[src/rtl/btle_rx_pdu_reader_if.sv]
// Octet stream from the PDU reader toward the link-layer/host side.
// The master drives data/valid/last; the slave returns ready.
interface btle_rx_pdu_reader_if;
    logic [7:0] m_octet;
    logic       m_valid;
    logic       m_last;
    logic       m_ready;

    modport master (output m_octet, output m_valid, output m_last, input m_ready);
    modport slave  (input m_octet, input m_valid, input m_last, output m_ready);
endinterface

[src/rtl/btle_rx_pdu_reader.sv]
// PDU memory reader: on each rx_decode_end it walks the received PDU octet
// memory from address 0 and streams header + payload octets, latching the
// per-packet status (CRC, best phase, truncation, overrun) and counting
// packets that had to be discarded.
// Optional macro BTLE_RX_PDU_STATUS_BEAT_EN: append one status beat
// {crc_ok, truncated, overrun, 2'b00, best_phase} after the last octet.
module btle_rx_pdu_reader #(
    parameter int MEM_ADDR_BIT_WIDTH = 6,
    parameter bit DROP_BAD_CRC       = 1'b0
) (
    input  logic                          clk,
    input  logic                          rst,
    input  logic                          rx_decode_end,
    input  logic                          rx_decode_run,
    input  logic                          rx_crc_ok,
    input  logic [2:0]                    rx_best_phase,
    input  logic [6:0]                    rx_payload_length,
    output logic [MEM_ADDR_BIT_WIDTH-1:0] pdu_octet_mem_addr,
    input  logic [7:0]                    pdu_octet_mem_data,
    btle_rx_pdu_reader_if.master          m_if,
    output logic                          pkt_crc_ok,
    output logic [2:0]                    pkt_best_phase,
    output logic                          pkt_truncated,
    output logic                          pkt_overrun,
    output logic                          busy,
    output logic [7:0]                    drop_cnt
);
    localparam int MEM_DEPTH = 2 ** MEM_ADDR_BIT_WIDTH;
    typedef logic [MEM_ADDR_BIT_WIDTH-1:0] addr_t;

`ifdef BTLE_RX_PDU_STATUS_BEAT_EN
    typedef enum logic [2:0] {IDLE, FETCH, WAIT, SEND, STATUS} state_t;
`else
    typedef enum logic [1:0] {IDLE, FETCH, WAIT, SEND} state_t;
`endif

    state_t     state_q, state_d;
    addr_t      addr_q, addr_d;
    addr_t      last_addr_q, last_addr_d;
    logic [7:0] octet_q, octet_d;
    logic       last_q, last_d;
    logic       crc_ok_q, crc_ok_d;
    logic [2:0] phase_q, phase_d;
    logic       trunc_q, trunc_d;
    logic       overrun_q, overrun_d;
    logic [7:0] drop_cnt_q, drop_cnt_d;
    logic [7:0] total;
    logic       is_final;
    logic       drop_evt;
    logic       valid_w;

    // Next-state logic, length clamping and drop/overrun bookkeeping.
    always_comb begin
        // NOTE: every variable gets a default first, so no path can infer a latch.
        state_d     = state_q;
        addr_d      = addr_q;
        last_addr_d = last_addr_q;
        octet_d     = octet_q;
        last_d      = last_q;
        crc_ok_d    = crc_ok_q;
        phase_d     = phase_q;
        trunc_d     = trunc_q;
        overrun_d   = overrun_q;
        drop_cnt_d  = drop_cnt_q;
        total       = {1'b0, rx_payload_length} + 8'd2;
        is_final    = (addr_q == last_addr_q);
        drop_evt    = 1'b0;

        // A packet arriving while we are still reading is lost; a receiver
        // write while we read means the octets we stream may be corrupt.
        if (state_q != IDLE) begin
            if (rx_decode_run) overrun_d = 1'b1;
            if (rx_decode_end) drop_evt  = 1'b1;
        end

        unique case (state_q)
            IDLE: begin
                if (rx_decode_end) begin
                    crc_ok_d  = rx_crc_ok;
                    phase_d   = rx_best_phase;
                    overrun_d = 1'b0;
                    addr_d    = '0;
                    if (int'(total) > MEM_DEPTH) begin
                        trunc_d     = 1'b1;
                        last_addr_d = addr_t'(MEM_DEPTH - 1);
                    end else begin
                        trunc_d     = 1'b0;
                        last_addr_d = addr_t'(total - 8'd1);
                    end
                    if (DROP_BAD_CRC && !rx_crc_ok) drop_evt = 1'b1;
                    else                            state_d  = FETCH;
                end
            end
            FETCH: state_d = WAIT;
            WAIT: begin
                // Memory data is valid now, one cycle after the address.
                octet_d = pdu_octet_mem_data;
`ifdef BTLE_RX_PDU_STATUS_BEAT_EN
                last_d  = 1'b0;
`else
                last_d  = is_final;
`endif
                state_d = SEND;
            end
            SEND: begin
                if (m_if.m_ready) begin
                    if (!is_final) begin
                        addr_d  = addr_q + addr_t'(1);
                        state_d = FETCH;
                    end else begin
`ifdef BTLE_RX_PDU_STATUS_BEAT_EN
                        octet_d = {crc_ok_q, trunc_q, overrun_q, 2'b00, phase_q};
                        last_d  = 1'b1;
                        state_d = STATUS;
`else
                        state_d = IDLE;
`endif
                    end
                end
            end
`ifdef BTLE_RX_PDU_STATUS_BEAT_EN
            STATUS: if (m_if.m_ready) state_d = IDLE;
`endif
            default: state_d = IDLE;
        endcase

        if (drop_evt && drop_cnt_q != 8'hFF) drop_cnt_d = drop_cnt_q + 8'd1;
    end

    // State and datapath registers, synchronous active-low reset.
    always_ff @(posedge clk) begin
        if (!rst) begin
            state_q     <= IDLE;
            addr_q      <= '0;
            last_addr_q <= '0;
            octet_q     <= '0;
            last_q      <= 1'b0;
            crc_ok_q    <= 1'b0;
            phase_q     <= '0;
            trunc_q     <= 1'b0;
            overrun_q   <= 1'b0;
            drop_cnt_q  <= '0;
        end else begin
            // NOTE: non-blocking so every flop samples the pre-edge values.
            state_q     <= state_d;
            addr_q      <= addr_d;
            last_addr_q <= last_addr_d;
            octet_q     <= octet_d;
            last_q      <= last_d;
            crc_ok_q    <= crc_ok_d;
            phase_q     <= phase_d;
            trunc_q     <= trunc_d;
            overrun_q   <= overrun_d;
            drop_cnt_q  <= drop_cnt_d;
        end
    end

`ifdef BTLE_RX_PDU_STATUS_BEAT_EN
    assign valid_w = (state_q == SEND) || (state_q == STATUS);
`else
    assign valid_w = (state_q == SEND);
`endif

    assign pdu_octet_mem_addr = addr_q;
    assign m_if.m_octet       = octet_q;
    assign m_if.m_valid       = valid_w;
    assign m_if.m_last        = last_q & valid_w;
    assign pkt_crc_ok         = crc_ok_q;
    assign pkt_best_phase     = phase_q;
    assign pkt_truncated      = trunc_q;
    assign pkt_overrun        = overrun_q;
    assign busy               = (state_q != IDLE);
    assign drop_cnt           = drop_cnt_q;
endmodule
[src/flat_wrapper.sv]
// flat-port wrapper written by rule: the top's interface ports become plain ports
module btle_rx_pdu_reader_flat 
#(
    parameter int MEM_ADDR_BIT_WIDTH = 6,
    parameter bit DROP_BAD_CRC       = 1'b0
)
  (clk, rst, rx_decode_end, rx_decode_run, rx_crc_ok, rx_best_phase, rx_payload_length, pdu_octet_mem_addr, pdu_octet_mem_data, pkt_crc_ok, pkt_best_phase, pkt_truncated, pkt_overrun, busy, drop_cnt, m_if_m_octet, m_if_m_valid, m_if_m_last, m_if_m_ready);
  btle_rx_pdu_reader_if m_if_i ();
  input  logic clk;
  input  logic rst;
  input  logic rx_decode_end;
  input  logic rx_decode_run;
  input  logic rx_crc_ok;
  input  logic [2:0] rx_best_phase;
  input  logic [6:0] rx_payload_length;
  output logic [MEM_ADDR_BIT_WIDTH-1:0] pdu_octet_mem_addr;
  input  logic [7:0] pdu_octet_mem_data;
  output logic pkt_crc_ok;
  output logic [2:0] pkt_best_phase;
  output logic pkt_truncated;
  output logic pkt_overrun;
  output logic busy;
  output logic [7:0] drop_cnt;
  output wire logic [$bits(m_if_i.m_octet)-1:0] m_if_m_octet;
  output wire logic [$bits(m_if_i.m_valid)-1:0] m_if_m_valid;
  output wire logic [$bits(m_if_i.m_last)-1:0] m_if_m_last;
  input wire logic [$bits(m_if_i.m_ready)-1:0] m_if_m_ready;
  assign m_if_m_octet = m_if_i.m_octet;
  assign m_if_m_valid = m_if_i.m_valid;
  assign m_if_m_last = m_if_i.m_last;
  assign m_if_i.m_ready = m_if_m_ready;
  btle_rx_pdu_reader #(.MEM_ADDR_BIT_WIDTH(MEM_ADDR_BIT_WIDTH), .DROP_BAD_CRC(DROP_BAD_CRC)) u_core (.clk(clk), .rst(rst), .rx_decode_end(rx_decode_end), .rx_decode_run(rx_decode_run), .rx_crc_ok(rx_crc_ok), .rx_best_phase(rx_best_phase), .rx_payload_length(rx_payload_length), .pdu_octet_mem_addr(pdu_octet_mem_addr), .pdu_octet_mem_data(pdu_octet_mem_data), .m_if(m_if_i), .pkt_crc_ok(pkt_crc_ok), .pkt_best_phase(pkt_best_phase), .pkt_truncated(pkt_truncated), .pkt_overrun(pkt_overrun), .busy(busy), .drop_cnt(drop_cnt));
endmodule
[config.mk]
export PLATFORM = ihp-sg13g2
export DESIGN_NAME = btle_rx_pdu_reader_flat
export DESIGN_NICKNAME = d
export VERILOG_FILES = /design/src/rtl/btle_rx_pdu_reader_if.sv /design/src/rtl/btle_rx_pdu_reader.sv /design/src/flat_wrapper.sv
export SDC_FILE = /design/constraint.sdc
export NUM_CORES = 1
export LEC_CHECK = 0
export BUFFER_PORTS_ARGS = -buffer_cell sg13g2_buf_2
export CAP_MARGIN = 20
export CORE_MARGIN = 22
export CORE_UTILIZATION = 35
export DETAILED_ROUTE_END_ITERATION = 8
export SLEW_MARGIN = 0
export SYNTH_ARGS = -nofsm -noshare
export SYNTH_HDL_FRONTEND = slang
export SYNTH_SLANG_ARGS = --single-unit
[constraint.sdc]
create_clock -name clk -period 1.5 [get_ports clk]
set_input_delay 0.15 -clock clk [delete_from_list [all_inputs] [get_ports clk]]
set_output_delay 0.15 -clock clk [all_outputs]
set_load 0.01 [all_outputs]
After elaboration in Yosys (flattened, before gate mapping)
Cells that the tools add are included.
W data, S select, Z words.

storage, ports and cells
  bits in registers = 37
  logic and storage cells = 47
  input bits = 24
  output and inout bits = 31

cells by class
  $lt $le $gt $ge = 1
  bitwise operators = 1
  eq/ne operators = 8
  reductions and logical operators = 7
  muxes and demuxes = 16
  $add $sub $neg = 4

operator list
  operator               count
  $mux W6                4
  $pmux W6 S2            1
  $add A7 B2 Y8 const B  1
  $add A8 B1 Y8 const B  1
  $gt A8 B7 Y1 const B   1
  $mux W1                8
  $ne A8 B8 Y1 const B   1
  $pmux W2 S4            1
  $add A6 B1 Y6 const B  1
  $eq A6 B6 Y1           1
  $ne A2 B2 Y1 const B   3
  $sub A6 B1 Y6 const B  1
  $eq A2 B2 Y1 const B   2
  $mux W2                2
  $reduce_and A2 Y1      2
  $reduce_and A4 Y1      1
  $reduce_bool A2 Y1     2
  $eq A2 B1 Y1 const B   1
  $logic_not A2 Y1       1
  $and A1 B1 Y1          1
  $logic_and A1 B1 Y1    1

Longest topological paths before layout
Gate-level depths: netlist of run 1.

  depth after elaboration = 4
  mapped depth = 6
  gate-level depth less buffers = 5

Least setup slack after synthesis of run 1
Ideal clock, no wire load.

  path type = register to register
  from = reg u_core.addr_q[0] (netlist: u_core.pdu_octet_mem_addr[0])
  to = reg u_core.addr_q[2] (netlist: u_core.pdu_octet_mem_addr[2])
  buffers on the path = 0
  library setup time = 138 ps
  period minus slack after synthesis = 1034 ps
  data arrival time = 896 ps
  stages on the path, launching flop included = 6
  data required time = 1362 ps
  path slack = 466 ps
  cells stage by stage = dfrbpq_1 xor2_1 nor4_2 and3_2 inv_2 a221oi_1

on the way
  word-level cells in the longest chain between the ends = 4
  elaborated cells on any way between the ends = 7
  classes of those cells = 1 x add/sub; 2 x eq/ne; 3 x mux; 1 x reduce/logical

ends and longest elaborated chain
  element                   RTL line                   text
  start: declaration        btle_rx_pdu_reader.sv:38   addr_t addr_q, addr_d;
  start signal: assignment  btle_rx_pdu_reader.sv:146  addr_q <= addr_d;
  $add A6 B1 Y6             btle_rx_pdu_reader.sv:108  addr_d = addr_q + addr_t'(1);
  $mux W6                   btle_rx_pdu_reader.sv:107  if (!is_final) begin
  $mux W6                   btle_rx_pdu_reader.sv:106  if (m_if.m_ready) begin
  $pmux W6 S2               btle_rx_pdu_reader.sv:76   unique case (state_q)

Parallel ways exist; a longest one is shown, timed or not. The select of a mux whose other input is x is not followed.
A chain may end at the register's enable or synchronous reset.

Worst setup path in the final report of run 1
Same ends and word-level chain as after synthesis.

==> summary.md, run 1 <==
| Metric | Value |
|---|---|
| Root buffer cell | buf_4 |
| Slew @ Worst Pin | roughly 280 ps |
| Commonest non-fill, non-tap cell in the layout | buf_2 |
| Cts hold-fix bufs | 0 |
| Synth area leader | dfrbpq_1 |
| Final TNS setup | 0 ps |
| Mux cell area share after synthesis | 0% |
| Comb pwr share | between 10% and 20% |
| Post-synthesis xor/xnor area fraction | under 10% |
| Mapped Cells | 210 |
| Total number of vias | 1621 |
| Total core area | between 9000 and 10000 um^2 |
| CP bufs+invs | 1 |
| Hold Slack | 97.2 ps |
| Pint | between 1.5 and 2 mW |
| Post-synthesis compound-gate area fraction | between 15 and 20% |
| Crit path required time | 1580 ps |
| I/O Pins | between 50 and 60 |
| Tot GR Track Use | 4.82% |
| Port Buffer Count | 54 |
| Worst-Skew Late Latency | around 220 ps |
| Fin crit share | 80.6% |
| Arrival time at the worst endpoint | 1290 ps |
| Critical setup path kind | flop to flop |
| # setup viols final | 0 |
| DRT antenna net count | 0 |
| Antenna diodes | 0 |
| Mean Syn Cell Area | around 16 um^2 |
| Simple-gate share of the synthesized area | 22.0% |
| Overall Power | between 2 and 2.5 mW |
| Seq pwr share | between 60 and 70% |
| Worst-path fanout max | 8 |
| Leakage | 325 nW |
| Multi-input logic area | ~1400 um^2 |
| Final hold violations | 0 |
| Worst hold-check path type | primary input to flop |
| Sw Share | 18.0% |
| Synth cell types | 28 |
| Die area | roughly 20000 um^2 |
| Seq cells post-synth | 37 |
| Setup bufs post-CTS | 0 |
| Final Util | 46.1% |
| Fill cell count | 582 |
| Vias in the first global route | 1718 |
| Synth warn | 1 |
| Fin Clk Skew | 4.81 ps |
| Synth top area share | about 53% |
| DIE HEIGHT | 143 um |
| Worst VDD drop | 3.67 mV |
| Pwr Density | 490 nW/um^2 |
| Maxcap violations | 0 |
| Post-Syn Area | about 3400 um^2 |
| Tapcells | 0 |
| First-pass GRT wire length | 10600 um |
| Residual DRC | 0 |
| Switching power | 0.379 mW |
| Die Wd | 143 um |
| Clk sinks | 37 |
| GRT overflow | 0 |
| Fin crit period | 1210 ps |
| Pins over their fanout limit | 0 |
| 1st-pass router iterations | 4 |
| Status | finished, final reports clean |
| Fmax | 827 MHz |
| Worst Setup End Kind | flop |
| Antenna violations before repair | 0 |
| Via density | 5.21 |
| HPWL after detailed placement | about 5500 um |
| Starting density of the core | 36.6% |
| Clock share of power | 21.6% |
| Setup crit start kind | flop |
| Fraction of layout cells with a size suffix above 1 | 21.9% |
| Detailed-route wire length | slightly below 7000 um |
| Area grow syn2layout | 26.1% |
| CTS tree | built |
| TritonCTS Buffers | 9 |
| H-tree depth | 3 |
| Clock slew at reported path FFs | 40 ps |
| Largest net degree at the start of global routing | 9 |
| CP max-delay cell | dfrbpq_1 |
| DR WL/cell | 22.3 um |
| Largest family of logic cells by synthesized area | simple AND/OR/NAND/NOR gates |
| Max_slew headroom | 88.8% |
| Final nets | around 330 |
| Post-CTS sizing | 0 |
| Area contributors post-synth | dfrbpq_1 (53%), a21oi_1 (7.5%), nand2_1 (5.1%) |
| RSZ-0062 raised after global routing | no |
| Site Rows | 25 |
| DR iter-0 viols | 83 |
| Register Area | 1810 um^2 |
| Seq/Total Area, Yosys | 53.3% |
| Most frequent cells in the layout | buf_2 (55), dfrbpq_1 (37), tiehi (37), a21oi_1 (28), nand2_1 (24) |
| CTS max path bufs | 2 |
| Delay-heaviest family, CP | simple AND/OR/NAND/NOR gates |
| Slew Limit Fails | 0 |
| Critical path's largest stage delay | 270 ps |
| Routability Congestion | ~0.51 |
| Crit-path cells | xor2_1, nor4_2, and3_2, inv_2, a221oi_1 |
==> state kept, by name (all words and copies together) (netlist names) <==
name,flops
u_core.drop_cnt,8
u_core.last_addr_q,6
u_core.last_q,1
u_core.m_if.m_octet,8
u_core.pdu_octet_mem_addr,6
u_core.pkt_best_phase,3
u_core.pkt_crc_ok,1
u_core.pkt_overrun,1
u_core.pkt_truncated,1
u_core.state_q,2
==> layout make-up <==
class / instances / area share (%)
Clock buffer: 9 / 3.05
Multi-Input combinational cell: 152 / 33.8
Timing Repair Buffer: 62 / 12.8
Sequential cell: 37 / 42.3
Inverter: 11 / 1.44
Tie cell: 37 / 6.26
Clock inverter: 3 / 0.381
==> worst reg2reg max path: cells and delay by family, from the launching register on <==
family	cells	stage delay [ps]
simple gates	2	520
xor+xnor	1	120
flops	1	270
compound gates	1	120
buf+inv	1	50
==> per-layer routing <==
metal / share of wire, % / routed length (um) / GRT usage [%]
Metal5: 0 / 0 / 0
Metal2: 52 / 3630 / 11.9
Metal4: 2.4 / 169 / 0
Metal3: 45 / 3150 / 7.91
==> path summary, 6_finish.rpt <==
check	from	end	slack, ps	cells after the start
hold / removal	pdu_octet_mem_data[7]	u_core.m_if.m_octet[7]	100	3
hold reg to reg	u_core.pkt_best_phase[2]	u_core.pkt_best_phase[2]	300	2
setup / recovery	u_core.pdu_octet_mem_addr[0]	u_core.pdu_octet_mem_addr[2]	290	5
setup reg to reg	u_core.pdu_octet_mem_addr[0]	u_core.pdu_octet_mem_addr[2]	290	5
==> Yosys cell counts <==
cell	number
dfrbpq_1	37
a21oi_1	28
nand2_1	24
o21ai_1	18
nor2_1	15
nand2b_1	14
inv_1	10
nand3_1	10
nor3_1	7
xor2_1	7
buf_1	6
xnor2_1	6
a221oi_1	4
and2_1	4
buf_2	3
or2_1	3
a21o_1	2
nor2b_1	2
a22oi_1	1
and3_1	1
and3_2	1
and4_1	1
inv_2	1
nand3b_1	1
nand4_1	1
nor3_2	1
nor4_2	1
tiehi	1
==> through the flow <==
step                      instances  worst slack, ps  area (um^2)
after floorplan                 246              466         3660
after global placement          299              321         4140
after detailed placement        299              319         4140
after CTS                       311              294         4290
after global routing            311              218         4290
final                           311              291         4290
==> power groups by stage <==
stage	sequential [mW]	combinational, mW	clock (mW)
after global placement	1.44	0.215	0
after CTS	1.43	0.221	0.475
final	1.43	0.218	0.454
after global routing	1.43	0.242	0.511
after detailed placement	1.45	0.219	0
after floorplan	1.45	0.130	0
==> kinds of logic after synthesis <==
kind of cell | Yosys count
buffers and inverters | 20
DFF | 37
AOI/OAI and AO/OA | 53
xor gates and xnor gates | 13
other | 1
and+or+nand+nor | 86
Power figures use the tool's default switching activity.
==> run 2: changes to the inputs <==
--- a/config.mk
+++ b/config.mk
@@ -5,6 +5,7 @@
 export SDC_FILE = /design/constraint.sdc
 export NUM_CORES = 1
 export LEC_CHECK = 0
+export ABC_AREA = 1
 export BUFFER_PORTS_ARGS = -buffer_cell sg13g2_buf_2
 export CAP_MARGIN = 20
 export CORE_MARGIN = 22
==> constraint.sdc (replaced) <==
create_clock -name clk -period 1.25 [get_ports clk]
set_input_delay 0.125 -clock clk [delete_from_list [all_inputs] [get_ports clk]]
set_output_delay 0.125 -clock clk [all_outputs]
set_load 0.01 [all_outputs]
==> run 2 against run 1 <==
Against the previous run:
- sequential share of layout area shrank 1.5 points
- final area grew 3.9%
- via count increased by 4.1%
- critical path depth increased by 1
- die area increased by 2.2%
- synthesized area grew 3.3%
- clock-buffer cell count stayed put
- largest cell class unchanged
- largest power group unchanged
- highest routed layer unchanged
==> summary.md, run 2 <==
| Metric | Value |
|---|---|
| Worst-Skew Late Latency | 220 ps |
| Fraction of layout cells with a size suffix above 1 | 22.6% |
| Worst-path fanout max | 7 |
| Sw Share | 20.7% |
| Final hold violations | 0 |
| Total core area | 9810 um^2 |
| Slew @ Worst Pin | 268 ps |
| Worst hold-check path type | primary input to flop |
| Fin crit share | 91.9% |
| Post-Syn Area | 3510 um^2 |
| Synth area leader | dfrbpq_1 |
| Synth top area share | 51.6% |
| Hold Startpoint | m_if_m_ready |
| Fin Clk Skew | 5.08 ps |
| Reg2Reg Launch Point | u_core.pdu_octet_mem_addr[0] |
| Mux cell area share after synthesis | 0% |
| Simple-gate share of the synthesized area | roughly a fifth |
| Worst reg2reg path depth | 6 |
| DRT antenna net count | 0 |
| Synth warn | 1 |
| Clk sinks | 37 |
| CP Launch Point | u_core.pdu_octet_mem_addr[0] |
| Register Area | between 1500 and 2000 um^2 |
| DR WL/cell | approximately 21 um |
| Worst VDD drop | 4.31 mV |
| Area contributors post-synth | dfrbpq_1 (52%), a21oi_1 (9.0%), nand2_1 (5.8%) |
| Vias in the first global route | 1738 |
| Status | finished, final reports clean |
| Slew Limit Fails | 0 |
| Post-synthesis compound-gate area fraction | 15.1% |
| Cts hold-fix bufs | 0 |
| Die Wd | approximately 140 um |
| Post-synthesis xor/xnor area fraction | 5.37% |
| CTS max path bufs | 2 |
| Fill cell count | 631 |
| Seq pwr share | 65.6% |
| Pint | 2.17 mW |
| Setup crit start kind | flop |
| Multi-input logic area | 1460 um^2 |
| Critical path's largest stage delay | 260 ps |
| Mean Syn Cell Area | 15.3 um^2 |
| Comb pwr share | approximately 14% |
| Synth cell types | 23 |
| Final Util | 45.4% |
| Maxcap violations | 0 |
| Fin crit period | 1150 ps |
| Worst Setup End Kind | flop |
| Residual DRC | 0 |
| Pwr Density | 614 nW/um^2 |
| Tot GR Track Use | under 10% |
| Detailed-route wire length | just over 7000 um |
| Starting density of the core | 35.8% |
| 1st-pass router iterations | 4 |
| Ys flop type | dfrbpq_1 |
| Most common cell in the netlist | dfrbpq_1 |
| R2r endpoint | u_core.pdu_octet_mem_addr[5] |
| # setup viols final | 0 |
| Clock slew at reported path FFs | ~40 ps |
| Final TNS setup | 0 ps |
| Routability Congestion | 0.507 |
| Site Rows | 26 |
| Antenna diodes | 0 |
| DR iter-0 viols | 73 |
| H-tree depth | 3 |
| GRT overflow | 0 |
| Area grow syn2layout | 26.8% |
| TritonCTS Buffers | 9 |
| First-pass GRT wire length | 11100 um |
| Hold depth | 2 |
| RSZ-0062 raised after global routing | no |
| CP bufs+invs | 0 |
| Pins over their fanout limit | 0 |
| Tapcells | 0 |
| Via density | 4.96 |
| Seq/Total Area, Yosys | approximately half |
| Most frequent cells in the layout | buf_2 (54), tiehi (37), dfrbpq_1 (36), a21oi_1 (35), inv_1 (30) |
| HPWL after detailed placement | 5750 um |
| Crit-path cells | nand2_1, nor3_1, nand3b_1, a21oi_1, nand3_1, a21oi_1 |
| Mapped Cells | 229 |
| Antenna violations before repair | 0 |
| WHS Endpoint | u_core.state_q[1] |
| Crit path required time | 1350 ps |
| R2R Setup Slk | around 100 ps |
| Clock share of power | 20.2% |
| Root buffer cell | buf_4 |
| Port Buffer Count | 54 |
| CP max-delay cell | dfrbpq_1 |
| Most Frequent Cell on Critical Path | a21oi_1 |
| Switching power | 0.566 mW |
| CTS tree | built |
| Commonest non-fill, non-tap cell in the layout | buf_2 |
| DIE HEIGHT | around 140 um |
| I/O Pins | 55 |
| Arrival time at the worst endpoint | 1250 ps |
| Critical setup path kind | flop to flop |
| Commonest cells in the synthesized netlist | dfrbpq_1 (37), a21oi_1 (35), nand2_1 (28) |
| Largest family of logic cells by synthesized area | simple AND/OR/NAND/NOR gates |
| Leakage | approximately 350 nW |
| Seq cells post-synth | 37 |
| Max_slew headroom | between 80% and 90% |
| Final nets | 363 |
| Die area | 20800 um^2 |
| Fmax | 871 MHz |
| Largest net degree at the start of global routing | 9 |
| Delay-heaviest family, CP | simple AND/OR/NAND/NOR gates |
| Total number of vias | around 1.7k |
-- run 2: cell types whose count changed in the layout (fill, tap and decap cells not counted), moves of 5 or more --
cell,delta
a21oi_1,+7
xor2_1,-5
nand2b_1,-10
xnor2_1,+5
inv_1,+17
buf_1,+9
nand3_1,+5
-- run 2: routing by layer --
layer / global-route usage, % / vias up / wire length (um)
Metal5: 0 / - / 0
Metal3: 7.37 / 8 / 3060
Metal1: - / 959 / -
Metal2: 12.6 / 721 / 3960
Metal4: 0.154 / 0 / 98
-- run 2: logic make-up after synthesis --
family,Yosys count
compound gates,58
xor+xnor,13
buf+inv,35
flops,37
other cells,1
simple gates,85
-- run 2: area by class of cell --
class / instances / share of cell area, %
repair buffers: 70 / 13.6
tie cells: 37 / 6.03
flip-flops and latches: 37 / 40.7
multi-input cells: 156 / 32.8
clock buffers: 9 / 2.93
inverters: 28 / 3.46
clock inverters: 3 / 0.367
-- run 2: worst max path at each step --
stage,slack [ps],to,cells past startpoint
after floorplan,210,u_core.drop_cnt[0],9
after global placement,120,u_core.drop_cnt[1],9
after detailed placement,100,u_core.drop_cnt[1],9
after CTS,90,u_core.drop_cnt[1],9
after global routing,3,u_core.drop_cnt[0],9
final,100,u_core.pdu_octet_mem_addr[5],6
-- run 2: per-stage QoR --
step	power [mW]	hold WS [ps]	instances	instance area (um^2)	worst slack (ps)
3_5_place_dp	2.20	274	324	4270	101
6_report	2.74	38.5	340	4450	102
5_1_grt	2.86	19.2	340	4450	3.44
4_1_cts	2.76	26.3	336	4420	88.0
2_1_floorplan	2.04	196	265	3770	211
3_3_place_gp	2.19	268	324	4270	123
-- run 2: power groups by stage --
| stage | Sequential, mW | Clock (mW) | Combinational (mW) |
|---|---|---|---|
| 6_report | 1.79 | 0.552 | 0.390 |
| 5_1_grt | 1.80 | 0.623 | 0.438 |
| 4_1_cts | 1.79 | 0.578 | 0.388 |
| 3_5_place_dp | 1.81 | 0 | 0.387 |
| 3_3_place_gp | 1.81 | 0 | 0.379 |
| 2_1_floorplan | 1.81 | 0 | 0.221 |
-- run 2: repair_timing --
action                                  CTS  global route
resized for setup                         0             1
endpoints found under the setup margin    0             2
setup buffers                             0             4
==> run 3: changes to the inputs <==
--- a/config.mk
+++ b/config.mk
@@ -5,11 +5,11 @@
 export SDC_FILE = /design/constraint.sdc
 export NUM_CORES = 1
 export LEC_CHECK = 0
-export ABC_AREA = 1
 export BUFFER_PORTS_ARGS = -buffer_cell sg13g2_buf_2
 export CAP_MARGIN = 20
 export CORE_MARGIN = 22
 export CORE_UTILIZATION = 35
+export CTS_CLUSTER_SIZE = 6
 export DETAILED_ROUTE_END_ITERATION = 8
 export SLEW_MARGIN = 0
 export SYNTH_ARGS = -nofsm -noshare
==> run 3 against run 2 <==
Against the previous run:
- sequential share of layout area is 1.3 points higher
- total power down 7.4%
- cell count decreased by 7.4%
- first-iteration DRC count is 1.4% higher
- non-clock buffer count decreased by 4
- sequential power is 4% lower
- via count down 5.5%
- worst setup slack worse by 2.4 ps
- die area is 2.2% lower
- clock-buffer cell count stayed put
- critical path depth fell by 1
- routed wire length decreased by 0.59%
==> summary.md, run 3 (synthesis results as in run 1) <==
| Metric | Value |
|---|---|
| Fill cell count | 570 |
| Detailed-route wire length | approximately 7000 um |
| TritonCTS Buffers | 9 |
| Fmax | roughly 870 MHz |
| Area grow syn2layout | 26.9% |
| DRT antenna net count | 0 |
| Placed Cells | 303 |
| Residual DRC | 0 |
| Die Wd | 143 um |
| Routability Congestion | 0.508 |
| Fin Clk Skew | roughly 6 ps |
| Fin crit period | ~1200 ps |
| Tapcells | 0 |
| Worst VDD drop | 5.55 mV |
| Finished Layout Cells | 315 |
| Status | finished, final reports clean |
| Fin crit share | 92.1% |
| I/O Pins | 55 |
| Most frequent cells in the layout | buf_2 (54), dfrbpq_1 (37), tiehi (37), a21oi_1 (28), nand2_1 (24) |
| CP max-delay cell | dfrbpq_1 |
| Sw Share | roughly 18% |
| Crit-path cells | xor2_1, nor4_2, and3_2, inv_2, a221oi_1 |
| Seq pwr share | 67.7% |
| H-tree depth | 3 |
| Post-CTS sizing | 0 |
| RSZ-0062 raised after global routing | no |
| Pre-CTS setup slack | 117 ps |
| Critical path's largest stage delay | 260 ps |
| Final Util | 46.4% |
| Pint | 2.07 mW |
| Max_slew headroom | 89.7% |
| Worst-path fanout max | 8 |
| Vias in the first global route | 1674 |
| Crit path required time | 1340 ps |
| Site Rows | 25 |
| Final worst setup slack | 99.1 ps |
| Setup bufs post-CTS | 0 |
| Clk sinks | 37 |
| Comb pwr share | 10.3% |
| Arrival time at the worst endpoint | 1240 ps |
| Cts hold-fix bufs | 0 |
| Leakage | 327 nW |
| Total placed instance area | ~4200 um^2 |
| Worst Setup End Kind | flop |
| Slew @ Worst Pin | 259 ps |
| # setup viols final | 0 |
| Commonest non-fill, non-tap cell in the layout | buf_2 |
| Delay-heaviest family, CP | simple AND/OR/NAND/NOR gates |
| Hold depth | 2 |
| Post-route cell area | between 4000 and 5000 um^2 |
| Largest net degree at the start of global routing | 9 |
| Antenna diodes | 0 |
| Tot GR Track Use | under 10% |
| Die area | 20300 um^2 |
| WP depth | 5 |
| First-pass GRT wire length | 10500 um |
| Clock slew at reported path FFs | 50 ps |
| Fraction of layout cells with a size suffix above 1 | 21.3% |
| DIE HEIGHT | 143 um |
| DR WL/cell | 22.4 um |
| Worst hold-check path type | primary input to flop |
| Antenna violations before repair | 0 |
| Final nets | 338 |
| Worst reg2reg path depth | 5 |
| CP bufs+invs | 1 |
| Root buffer cell | buf_4 |
| Pwr Density | 587 nW/um^2 |
| Critical setup path kind | flop to flop |
| CTS tree | built |
| Via density | ~5.1 |
| Slew Limit Fails | 0 |
| Port Buffer Count | 54 |
| 1st-pass router iterations | 4 |
| Total core area | 9300 um^2 |
| CTS max path bufs | 2 |
| Pins over their fanout limit | 0 |
| Final hold violations | 0 |
| Starting density of the core | 36.6% |
| Switching power | 0.467 mW |
| DR iter-0 viols | 74 |
| Final TNS setup | 0 ps |
| Setup crit start kind | flop |
| Maxcap violations | 0 |
| HPWL after detailed placement | between 5000 and 6000 um |
| Total number of vias | roughly 1.6k |
| Worst-Skew Late Latency | ~230 ps |
| Clock share of power | a little over a fifth |
| GRT overflow | 0 |
==> run 3: cell count changes in the layout (fill, tap and decap cells not counted), sizes merged, moves of 4 or more <==
cell    before  now
xnor2       11    6
nand3       15   10
nor2        19   15
o21ai       22   18
xor2         2    7
inv         31   14
nand2b       5   14
and2         0    4
buf         79   75
nand2       32   24
a21oi       35   28
==> run 3: final timing paths <==
kind	from	endpoint	slack, ps
setup reg to reg	u_core.pdu_octet_mem_addr[0]	u_core.pdu_octet_mem_addr[3]	100
setup / recovery	u_core.pdu_octet_mem_addr[0]	u_core.pdu_octet_mem_addr[3]	100
hold reg to reg	u_core.pkt_best_phase[2]	u_core.pkt_best_phase[2]	300
hold / removal	rx_payload_length[0]	u_core.last_addr_q[0]	60
==> run 3: metal layers <==
layer	up-vias	global-route usage [%]	routed length (um)
Metal5	-	0	0
Metal4	0	0.0235	68
Metal3	18	7.75	3200
Metal2	663	12.5	3800
Metal1	915	-	-
==> run 3: cell type report <==
cell class	count	area [um^2]	area share [%]
flip-flops and latches	37	1810	42.0
multi-input cells	152	1450	33.6
repair buffers	66	577	13.4
tie cells	37	269	6.22
clock buffers	9	131	3.03
inverters	11	61.7	1.43
clock inverters	3	16.3	0.378
==> run 3: power by group through the flow <==
stage          Combinational [mW]  Clock (mW)  Sequential (mW)
2_1_floorplan               0.157           0             1.74
3_3_place_gp                0.259           0             1.73
3_5_place_dp                0.262           0             1.74
4_1_cts                     0.263       0.582             1.72
5_1_grt                     0.290       0.627             1.72
6_report                    0.261       0.558             1.72
==> run 3: through the flow <==
step | hold slack [ps] | total power, mW
floorplan | 196 | 1.89
global placement | 284 | 1.99
detailed placement | 290 | 2.00
CTS | 54.8 | 2.56
global route | 41.1 | 2.64
finish | 63.8 | 2.53
